==> src/rtl/serial_byte_receiver_pkg.sv <==
// ============================================================================
// serial_rx_pkg : shared types and default sizes for the serial byte receiver
// Revision      : 1.0 - initial release
// ============================================================================
`default_nettype none

package serial_rx_pkg;

    localparam int RX_DATA_W = 8;
    localparam int RX_DEPTH  = 16;

    typedef enum logic [1:0] {
        IDLE = 2'd0,
        RECV = 2'd1,
        PUSH = 2'd2
    } rx_state_t;

endpackage

`default_nettype wire

==> src/rtl/serial_byte_receiver_sync_fifo.sv <==
// ============================================================================
// sync_fifo : single-clock first-word-fall-through FIFO
// Revision  : 1.0 - initial release
// ============================================================================
`default_nettype none

module sync_fifo
    import serial_rx_pkg::*;
#(
    parameter int DATA_W = RX_DATA_W,
    parameter int DEPTH  = RX_DEPTH
) (
    input  logic                     clk,
    input  logic                     reset,
    input  logic                     push_i,
    input  logic                     pop_i,
    input  logic [DATA_W-1:0]        wdata_i,
    output logic [DATA_W-1:0]        rdata_o,
    output logic                     empty_o,
    output logic                     full_o,
    output logic [$clog2(DEPTH):0]   count_o
);

    localparam int AW = $clog2(DEPTH);

    logic [DATA_W-1:0] mem_q [DEPTH];
    logic [AW-1:0]     wptr_q;
    logic [AW-1:0]     rptr_q;
    logic [AW:0]       count_q;
    logic              w_pop;
    logic              w_push;

    assign empty_o = (count_q == '0);
    assign full_o  = (count_q == (AW+1)'(DEPTH));
    assign count_o = count_q;
    assign rdata_o = empty_o ? '0 : mem_q[rptr_q];

    // A push into a full FIFO is accepted only when a pop frees a slot on the same edge.
    assign w_pop  = pop_i & ~empty_o;
    assign w_push = push_i & (~full_o | w_pop);

    always_ff @(posedge clk) begin
        if (reset) begin
            wptr_q  <= '0;
            rptr_q  <= '0;
            count_q <= '0;
        end else begin
            if (w_push) wptr_q <= wptr_q + 1'b1;
            if (w_pop)  rptr_q <= rptr_q + 1'b1;
            case ({w_push, w_pop})
                2'b10:   count_q <= count_q + 1'b1;
                2'b01:   count_q <= count_q - 1'b1;
                default: count_q <= count_q;
            endcase
        end
    end

    always_ff @(posedge clk) begin
        if (w_push) mem_q[wptr_q] <= wdata_i;
    end

endmodule

`default_nettype wire

==> src/rtl/serial_byte_receiver.sv <==
// ============================================================================
// serial_byte_receiver : oversampling LSB-first serial-to-byte receiver + FIFO
// Revision             : 1.0 - initial release
// ============================================================================
`default_nettype none

module serial_byte_receiver
    import serial_rx_pkg::*;
#(
    parameter int DATA_W      = RX_DATA_W,
    parameter int DEPTH       = RX_DEPTH,
    parameter int SYNC_STAGES = 2
) (
    input  logic                     clk,
    input  logic                     reset,
    input  logic                     ser_clk_i,
    input  logic                     ser_data_i,
    input  logic                     ser_en_i,
    input  logic                     rd_en_i,
    output logic [DATA_W-1:0]        rd_data_o,
    output logic                     empty_o,
    output logic                     full_o,
    output logic                     overflow_o,
    output logic [$clog2(DEPTH):0]   count_o,
    output logic [15:0]              bytes_rx_o,
    output logic                     busy_o
);

    localparam int BW = (DATA_W > 1) ? $clog2(DATA_W) : 1;

    // Bit order within each stage: {ser_en, ser_data, ser_clk}
    logic [2:0]        sync_q [SYNC_STAGES];
    logic              sclk_prev_q;
    logic              w_sclk;
    logic              w_sdat;
    logic              w_sen;
    logic              w_edge_p;

    rx_state_t         state_q,    state_d;
    logic [BW-1:0]     bit_cnt_q,  bit_cnt_d;
    logic [DATA_W-1:0] sr_q,       sr_d;
    logic [15:0]       bytes_rx_q, bytes_rx_d;
    logic              overflow_q, overflow_d;
    logic              w_push;
    logic              w_pop;

    assign w_sclk   = sync_q[SYNC_STAGES-1][0];
    assign w_sdat   = sync_q[SYNC_STAGES-1][1];
    assign w_sen    = sync_q[SYNC_STAGES-1][2];
    assign w_edge_p = w_sclk & ~sclk_prev_q;

    always_ff @(posedge clk) begin
        if (reset) begin
            for (int i = 0; i < SYNC_STAGES; i++) sync_q[i] <= '0;
            sclk_prev_q <= 1'b0;
        end else begin
            sync_q[0] <= {ser_en_i, ser_data_i, ser_clk_i};
            for (int i = 1; i < SYNC_STAGES; i++) sync_q[i] <= sync_q[i-1];
            sclk_prev_q <= w_sclk;
        end
    end

    assign w_push = (state_q == PUSH);
    assign w_pop  = rd_en_i & ~empty_o;

    always_comb begin
        state_d    = state_q;
        bit_cnt_d  = bit_cnt_q;
        sr_d       = sr_q;
        bytes_rx_d = bytes_rx_q;
        overflow_d = overflow_q;
        case (state_q)
            IDLE: begin
                bit_cnt_d = '0;
                if (w_sen) state_d = RECV;
            end
            RECV: begin
                // Losing the frame enable abandons any partial byte.
                if (!w_sen) begin
                    state_d   = IDLE;
                    bit_cnt_d = '0;
                end else if (w_edge_p) begin
                    sr_d      = {w_sdat, sr_q[DATA_W-1:1]};
                    bit_cnt_d = bit_cnt_q + 1'b1;
                    if (bit_cnt_q == BW'(DATA_W-1)) state_d = PUSH;
                end
            end
            PUSH: begin
                bytes_rx_d = bytes_rx_q + 16'd1;
                if (full_o && !w_pop) overflow_d = 1'b1;
                bit_cnt_d  = '0;
                state_d    = w_sen ? RECV : IDLE;
            end
            default: state_d = IDLE;
        endcase
    end

    always_ff @(posedge clk) begin
        if (reset) begin
            state_q    <= IDLE;
            bit_cnt_q  <= '0;
            sr_q       <= '0;
            bytes_rx_q <= '0;
            overflow_q <= 1'b0;
        end else begin
            state_q    <= state_d;
            bit_cnt_q  <= bit_cnt_d;
            sr_q       <= sr_d;
            bytes_rx_q <= bytes_rx_d;
            overflow_q <= overflow_d;
        end
    end

    sync_fifo #(
        .DATA_W (DATA_W),
        .DEPTH  (DEPTH)
    ) u_fifo (
        .clk     (clk),
        .reset   (reset),
        .push_i  (w_push),
        .pop_i   (rd_en_i),
        .wdata_i (sr_q),
        .rdata_o (rd_data_o),
        .empty_o (empty_o),
        .full_o  (full_o),
        .count_o (count_o)
    );

    assign overflow_o = overflow_q;
    assign bytes_rx_o = bytes_rx_q;
    assign busy_o     = (state_q == RECV);

endmodule

`default_nettype wire

==> config.mk <==
export PLATFORM = ihp-sg13g2
export DESIGN_NAME = serial_byte_receiver
export DESIGN_NICKNAME = d
export VERILOG_FILES = /design/src/rtl/serial_byte_receiver_pkg.sv /design/src/rtl/serial_byte_receiver_sync_fifo.sv /design/src/rtl/serial_byte_receiver.sv
export SDC_FILE = /design/constraint.sdc
export NUM_CORES = 1
export LEC_CHECK = 0
export BUFFER_PORTS_ARGS = -buffer_cell sg13g2_buf_2
export CAP_MARGIN = 15
export CELL_PAD_IN_SITES_DETAIL_PLACEMENT = 1
export CELL_PAD_IN_SITES_GLOBAL_PLACEMENT = 1
export CORE_ASPECT_RATIO = 2
export CORE_MARGIN = 20
export CORE_UTILIZATION = 47
export CTS_CLUSTER_SIZE = 5
export DETAILED_ROUTE_END_ITERATION = 8
export HOLD_SLACK_MARGIN = 0.08
export MAX_ROUTING_LAYER = Metal4
export PLACE_DENSITY_LB_ADDON = 0.1
export SKIP_CTS_REPAIR_TIMING = 1
export SYNTH_ARGS = -nofsm -noshare
export SYNTH_HDL_FRONTEND = slang
export SYNTH_SLANG_ARGS = --single-unit
export TNS_END_PERCENT = 50
==> constraint.sdc <==
create_clock -name clk -period 1.4 [get_ports clk]
set_input_delay 0.35 -clock clk [delete_from_list [all_inputs] [get_ports clk]]
set_output_delay 0.35 -clock clk [all_outputs]
set_load 0.005 [all_outputs]
# Word level (Yosys, flattened, before mapping)
# Memory sizes are Yosys's and may differ from the RTL's. A register that Yosys moved wholly into a read port is not among the register bits.
# Cells that the tools add are included.
# Widths: inputs -> output; s select.
[word_totals] register_bits=44 ramBits=134 out_inout_bits=33 n_memories=2
[classes] addsub=6 eq_ne=9 mux=20 bitwise=9 reduce_logical=11
[mem_list] name="u_fifo.mem_q" words=16 word_bits=8 read_ports=1 rd_ports_with_merged_regs=1 write_ports=1 line="serial_byte_receiver_sync_fifo.sv:26" source="logic [DATA_W-1:0] mem_q [DEPTH];"
[mem_list] name="sync_q" words=2 word_bits=3 read_ports=2 rd_ports_with_merged_regs=0 write_ports=2 line="serial_byte_receiver.sv:32" source="logic [2:0] sync_q [SYNC_STAGES];"
[ops] op="$add 16x1->16 const B" n=1
[ops] op="$mux 3" n=4
[ops] op="$pmux 5 s2" n=1
[ops] op="$add 4x1->4 const B" n=2
[ops] op="$mux 2" n=4
[ops] op="$mux 4" n=2
[ops] op="$mux 8" n=1
[ops] op="$mux 1" n=6
[ops] op="$ne 3x2->1 const B" n=2
[ops] op="$pmux 2 s3" n=1
[ops] op="$pmux 3 s2" n=1
[ops] op="$reduce_and 3->1" n=2
[ops] op="$add 5x1->5 const B" n=1
[ops] op="$eq 5x5->1 const B" n=1
[ops] op="$logic_not 5->1" n=1
[ops] op="$sub 5x1->5 const B" n=1
[ops] op="$eq 2x1->1 const B" n=2
[ops] op="$eq 2x2->1 const B" n=2
[ops] op="$reduce_and 2->1" n=2
[ops] op="$reduce_bool 2->1" n=2
[ops] op="$add 3x1->3 const B" n=1
[ops] op="$and 1x1->1" n=3
[ops] op="$eq 3x3->1 const B" n=1
[ops] op="$not 1->1" n=3
[ops] op="6 further kinds" n=8

# Depth between registers and ports, before layout
# Gate-level depths: netlist (run 1).
[logic_depth] ltp_word=7 depth_mapped=9 depth_no_buf=5

# Cells and area by module
# Synthesis (run 1) repeated with hierarchy kept, for this count alone.
[unflattened] cells_unflattened=625 area_unflattened_um2=15692.7
[modules_own_cells] mod="sync_fifo" n_inst=1 cells_each=462 area_per_inst_um2=12586.5
[modules_own_cells] mod="serial_byte_receiver" n_inst=1 cells_each=163 area_per_inst_um2=3106.3

# Worst setup path before layout (run 1)
# OpenSTA, ideal clock, no wires.
[synth_path] path_kind="register -> output" startpoint="reg (tool-made name)" endpoint="out rd_data_o[0]" t_arrival_ns=1.043 t_required_ns=1.050 path_slack_ns=0.007 stages_incl_launch_ff=7 cell_sequence="dfrbpq_1 > buf_2 > buf_2 > mux4_1 > mux2_1 > o21ai_1 > a21oi_1"
[synth_lines] element="to (decl)" line="serial_byte_receiver.sv:20" source="output logic [DATA_W-1:0] rd_data_o,"

==> qor.yml, run 1 <==
detailed_routing:
  avgRoutedWirePerCell_um: 30.1
  drt_wl_total_mm: 30.0
  metal3WireLength_mm: 9.87
  wl_metal2_mm: 19.5
  first_pass_iters: 4
  drt-initial-drc-count: 205
  highest_layer: "Metal4"
  viasPerCell: 5.82
  wl_metal4_um: 626
  route.detailed.drc: 0
  num_vias: 5795
  ant_nets: 0
power:
  ir_drop_mv: 5.90
  leakagePower_nw: 958
  total_power_mw: 13.8
  cellPowerDensity_nw_per_um2: 700
worst_setup_path:
  crit_path_start_kind: "register"
  critPathKind: "register to primary output"
  cp_max_fo: 4
  worstPathCellList: "buf_8 > mux4_1 > mux2_1 > o21ai_1 > a21oi_1 > buf_2"
  cp_num_buf_inv: 2
  arrival_ns: 1.43
  max_stage_delay_ns: 0.26
  crit_slowest_cell: "dfrbpq_2"
  cp-end-kind: "primary output"
  required_ns: 1.05
  critPathTopFamily: "multiplexers"
global_route:
  grt_max_degree: 17
  gr-usage-all-layers_pct: 11.0
  antenna_found_initial: 0
  overflow: 0
  grt_pass1_vias: 6200
  grt_first_pass_wirelength_mm: 46.1
finish:
  drive_above_1_share_pct: 16.8
  final_nets: 993
  final_common_cell: "tiehi"
  diodes: 0
  synthToLayoutAreaGrowth_pct: 20.1
  utilization_pct: 57.3
  fin_cells: 995
  final_cell_mix: "tiehi (182), dfrbpq_1 (178), mux2_1 (130)"
timing:
  worstMarginPinSlew_ns: 0.289
  setup_tns_ns: -2.64
  slew_violations: 0
  relSlewSlack_pct: 88.5
  period_minus_slack_ns: 1.78
  whs_ns: 0.124
  skew_ns: 0.00832
  finalSetupViolations: 10
  hold_viol: 0
  setup_slack_ns: -0.376
  fmax_mhz: 563
  fin_crit_sh_pct: 127
  drv_fanout: 1
  rsz0062_at_grt: "yes"
synth:
  synth_comb_area_leader: "multiplexers"
  postSynthAreaPerCell_um2: 23.9
  muxShareOfSynthArea_pct: 23.3
  synth-simple-area-share_pct: 10.1
  yosysWarnings: 1
  synth_cell_types: 35
  synth-seq-cells: 182
  synth_compound_area_share_pct: 3.51
  synth_xor_area_share_pct: 1.06
  synth_cells: 686
  syn_area_um2: 16400
  yosysSeqAreaShare_pct: 54.5
die:
  io_pins: 39
  dieHeight_um: 304
  die_w_um: 172
  row_count: 69
  die-area_um2: 52300
  core-area_um2: 34300
  tapCellCount: 0
  start_util_pct: 47.7
cts:
  cts_sinks: 182
  root_buffer: "buf_8"
  cts_tree: "done"
  htreeDepth: 5
  cts_buffers: 49
  clkSlewWorstSetupHoldPaths_ns: 0.03
  clk_latency_ns: 0.38
  clk_path_buf_depth: 3
placed_design:
  placed_cells: 928
  place_congestion: 0.619
  hpwlAfterDp_mm: 23.2
  io_buffer_count: 38
flow_run:
  cap_viol_max_count: 0
run_status:
  status: "finished with violations"
  violations: "max-fanout violations, negative setup slack"
hold_path:
  min_path_type: "input pin to register"
## stage by stage
step	setup WS [ns]	cell area [um^2]
6_report	-0.376	19700
4_1_cts	-0.503	19400
3_5_place_dp	-0.0961	17900
5_1_grt	-0.454	19700
3_3_place_gp	-0.115	17900
2_1_floorplan	0.00662	17700
## synthesized netlist by cell type
master         instances  area, um^2
buf_1                 19         138
mux2_2                16         319
xor2_1                 4        58.1
nand2_1               30         218
dfrbpq_1             182        8920
nand3b_1               2        25.4
and2_1                 3        27.2
xnor2_1                8         116
buf_2                 10        90.7
a21o_1                 2        25.4
mux4_1                30        1140
nand4_1               14         152
o21ai_1               25         227
nor4_1                 3        32.7
or4_1                  3        43.5
buf_4                  8         116
nor3_1                 8        72.6
and4_1                 2        29.0
buf_16                 1        45.4
a21oi_1               32         290
nor4_2                 7         152
or3_2                  8         116
nor2_1                31         225
tiehi                  1        7.26
dlygate4sd2_1          5        72.6
or3_1                  4        50.8
nor2b_1               22         200
mux2_1               130        2360
a22oi_1                3        32.5
nand2b_1              20         181
nand3_1                8        72.6
or2_1                  4        36.3
buf_8                 30         708
inv_1                 10        54.4
nor3_2                 1        16.3
## per-layer routing
layer   global-route usage [%]  vias to the layer above
Metal1                       -                     3040
Metal5                       -                        -
Metal4                   0.169                        0
Metal2                    23.6                     2665
Metal3                    9.42                       90
## worst paths after layout
kind,start,to,slack [ns],cells after the start
worst max-delay path,register,rd_data_o[7],-0.38,6
worst min-delay path,ser_en_i,sync_q[0][2],0.12,2
worst max register to register,u_fifo.count_o[3],u_fifo.mem_q[3][0],0.05,6
worst min register to register,sync_q[0][1],sync_q[0][4],0.26,1
## power breakdown
group / internal [mW] / total [mW] / switching (mW)
registers: 7.17 / 7.24 / 0.0701
logic: 0.855 / 1.44 / 0.581
clock network: 3.41 / 5.08 / 1.67
## kinds of logic (layout without fill, tap and decap cells)
logic type             count (synthesis)  in the layout
AO/OA/AOI/OAI                         62             62
XOR/XNOR                              12             12
buffers and inverters                 83            211
flip-flops                           182            182
multiplexers                         176            176
other                                  1            182
AND/OR/NAND/NOR                      170            170
## sequential cells by signal (all words and copies together), names as in the netlist, named ones only
name	cells
u_fifo.count_o	5
u_fifo.mem_q	128
u_fifo.wptr_q	4
sr_q	8
overflow_o	1
u_fifo.rptr_q	4
state_q	2
sync_q	6
sclk_prev_q	1
bytes_rx_o	16
bit_cnt_q	3
## layout make-up
class / instances / area [um^2]
Inverter: 10 / 67.1
Clock buffer: 49 / 1500
Timing Repair Buffer: 142 / 1540
Multi-Input combinational cell: 420 / 6250
Fill cell: 2034 / 14600
Sequential cell: 182 / 8920
Clock inverter: 10 / 54.4
Tie cell: 182 / 1320
(Power assumes the default switching activity.)
==> run 2, diff against run 1 <==
--- a/config.mk
+++ b/config.mk
@@ -12,6 +12,7 @@
 export CORE_ASPECT_RATIO = 2
 export CORE_MARGIN = 20
 export CORE_UTILIZATION = 47
+export CTS_BUF_LIST = sg13g2_buf_16
 export CTS_CLUSTER_SIZE = 5
 export DETAILED_ROUTE_END_ITERATION = 8
 export HOLD_SLACK_MARGIN = 0.08
==> run 2 against run 1 <==
  * The run still ends with max-fanout violations, negative setup slack unresolved
  * Global-route usage increased by 0.23 points
  * Routed wire length up 2.3%
  * Via count rose by 0.26%
  * Critical path type unchanged
  * Critical endpoint is now rd_data_o[4]
  * Largest cell class unchanged
==> qor.yml, run 2 (same netlist as run 1, synthesis figures left out) <==
power:
  swShare_pct: 16.7  # -0.15 points
  comb_power_share_pct: 8.7  # -1.7 points
  p_clk_share_pct: 45.1  # +8.2 points
  total_power_mw: 15.7  # +14%
  p_int_mw: 13.1  # +14%
  leakagePower_nw: 941  # -1.8%
  ir_drop_mv: 9.43  # +60%
  sequentialPowerShare_pct: 46.2  # -6.4 points
  cellPowerDensity_nw_per_um2: 773  # +10%
  p_switching_mw: 2.62  # +13%
detailed_routing:
  viasPerCell: 5.85  # +0.36%
  route.detailed.drc: 0  # unchanged
  first_pass_iters: 5  # +1
  drt-initial-drc-count: 197  # -3.9%
  avgRoutedWirePerCell_um: 30.9  # +2.4%
  ant_nets: 0  # unchanged
  num_vias: 5810  # +0.26%
  drt_wl_total_mm: 30.7  # +2.3%
timing:
  period_minus_slack_ns: 1.67  # -0.106 ns
  fmax_mhz: 599  # +6.4%
  finalSetupViolations: 8  # -2
  relSlewSlack_pct: 88.5  # about the same
  fin_crit_sh_pct: 119  # -7.6 points
  hold_viol: 0  # unchanged
  rsz0062_at_grt: "yes"
  slew_violations: 0  # unchanged
  skew_ns: 0.00919  # +0.000867 ns
  drv_fanout: 1  # unchanged
  setup_slack_ns: -0.270  # +0.106 ns
  worstMarginPinSlew_ns: 0.288  # -0.00113 ns
global_route:
  grt_max_degree: 17  # unchanged
  grtUsagemetal3_pct: 9.41  # about the same
  grt.metal2_usage_pct: 24.4  # +0.77 points
  antenna_found_initial: 0  # unchanged
  grt_first_pass_wirelength_mm: 46.8  # +1.6%
  grt_pass1_vias: 6198  # -0.032%
  overflow: 0  # unchanged
  metal4_usage_pct: 0.169  # unchanged
  busiest_layer: "Metal2"
  gr-usage-all-layers_pct: 11.2  # +0.23 points
cts:
  clk_path_buf_depth: 3  # unchanged
  cts_buffers: 49  # unchanged
  htreeDepth: 5  # unchanged
  clkSlewWorstSetupHoldPaths_ns: 0.02  # about the same
  root_buffer: "buf_16"
  cts_tree: "done"
  clk_latency_ns: 0.29  # -0.09 ns
  cts_sinks: 182  # unchanged
finish:
  n_fill_cell: 1976  # -2.9%
  final_cell_mix: "tiehi (182), dfrbpq_1 (179), mux2_1 (130)"
  final-seq-area_um2: 8920  # about the same
  final_nets: 992  # -0.10%
  drive_above_1_share_pct: 16.4  # -0.39 points
  multi_input_area_um2: 6240  # -0.20%
  final_cell_area_um2: 20300  # +3.2%
  largest_register: "u_fifo.mem_q"
  synthToLayoutAreaGrowth_pct: 24.0
  final_common_cell: "tiehi"
  largest_register_ffs: 128  # unchanged
  diodes: 0  # unchanged
run_status:
  violations: "max-fanout violations, negative setup slack"
  status: "finished with violations"
worst_setup_path:
  rrSetupSlack_ns: 0.06  # about the same
  worstPathCellList: "buf_8 > mux4_1 > mux2_1 > o21ai_1 > a21oi_1 > buf_2"
  critPathTopFamily: "multiplexers"
  r2r-end: "u_fifo.mem_q[14][4]"
  crit_slowest_cell: "mux4_1"
  arrival_ns: 1.32  # -0.11 ns
  cp_max_fo: 8  # +4
  cp-end-kind: "primary output"
  reg2reg_from: "u_fifo.count_o[3]"
  r2r_cells: 6  # unchanged
  max_stage_delay_ns: 0.26  # about the same
  cp_num_buf_inv: 2  # unchanged
  critPathKind: "register to primary output"
  crit_cells: 6  # unchanged
  endpoint: "rd_data_o[4]"
  required_ns: 1.05  # about the same
  crit_path_start_kind: "register"
die:
  io_pins: 39  # unchanged
  row_count: 69  # unchanged
  die-area_um2: 52300  # unchanged
  dieHeight_um: 304  # unchanged
  die_w_um: 172  # unchanged
  start_util_pct: 47.7  # unchanged
  core-area_um2: 34300  # unchanged
  tapCellCount: 0  # unchanged
flow_run:
  cap_viol_max_count: 0  # unchanged
placed_design:
  placed_area_um2: 17900  # unchanged
  hpwlAfterDp_mm: 23.2  # unchanged
  io_buffer_count: 38  # unchanged
  place_congestion: 0.619  # unchanged
hold_path:
  hold_depth: 2  # unchanged
  min_path_type: "input pin to register"
==> run 2: how the worst min path moves through the flow <==
stage	start	to	slack, ns
floorplan	sync_q[0][0]	sync_q[0][3]	0.25
global placement	sync_q[0][1]	sync_q[0][4]	0.25
global route	ser_data_i	sync_q[0][1]	0.17
CTS	ser_data_i	sync_q[0][1]	0.17
detailed placement	sync_q[0][1]	sync_q[0][4]	0.25
finish	ser_data_i	sync_q[0][1]	0.21
==> run 2: per-layer routing <==
layer,up-vias,part of all wire [%],routed length (um)
Metal3,108,33,9980
Metal5,-,0,0
Metal4,0,4.3,1320
Metal2,2662,63,19400
Metal1,3040,-,-
==> run 2: final cells by class <==
cell class,instances,share of cell area (%)
Timing Repair Buffer,141,7.25
Sequential cell,182,44.0
Clock inverter,10,0.268
Tie cell,182,6.51
Clock buffer,49,11.0
Inverter,10,0.331
Multi-Input combinational cell,420,30.7
==> run 2: power groups by stage <==
stage               Sequential (mW)  Combinational (mW)  Clock, mW
floorplan                      7.26               0.933          0
global placement               7.29                1.20          0
detailed placement             7.29                1.21          0
CTS                            7.24                1.22       7.14
global route                   7.25                1.47       7.36
finish                         7.25                1.37       7.07
==> run 2: per-stage QoR <==
stage | TNS [ns] | hold slack, ns | util [%] | worst slack, ns | std cells
after floorplan | 0 | 0.246 | - | 0.00662 | 867
after global placement | -0.543 | 0.250 | 52.1 | -0.115 | 928
after detailed placement | -1.12 | 0.251 | 52.1 | -0.0961 | 928
after CTS | -3.42 | 0.168 | 58.7 | -0.428 | 987
after global routing | -3.36 | 0.174 | 59.2 | -0.376 | 994
final | -1.94 | 0.213 | 59.2 | -0.270 | 994
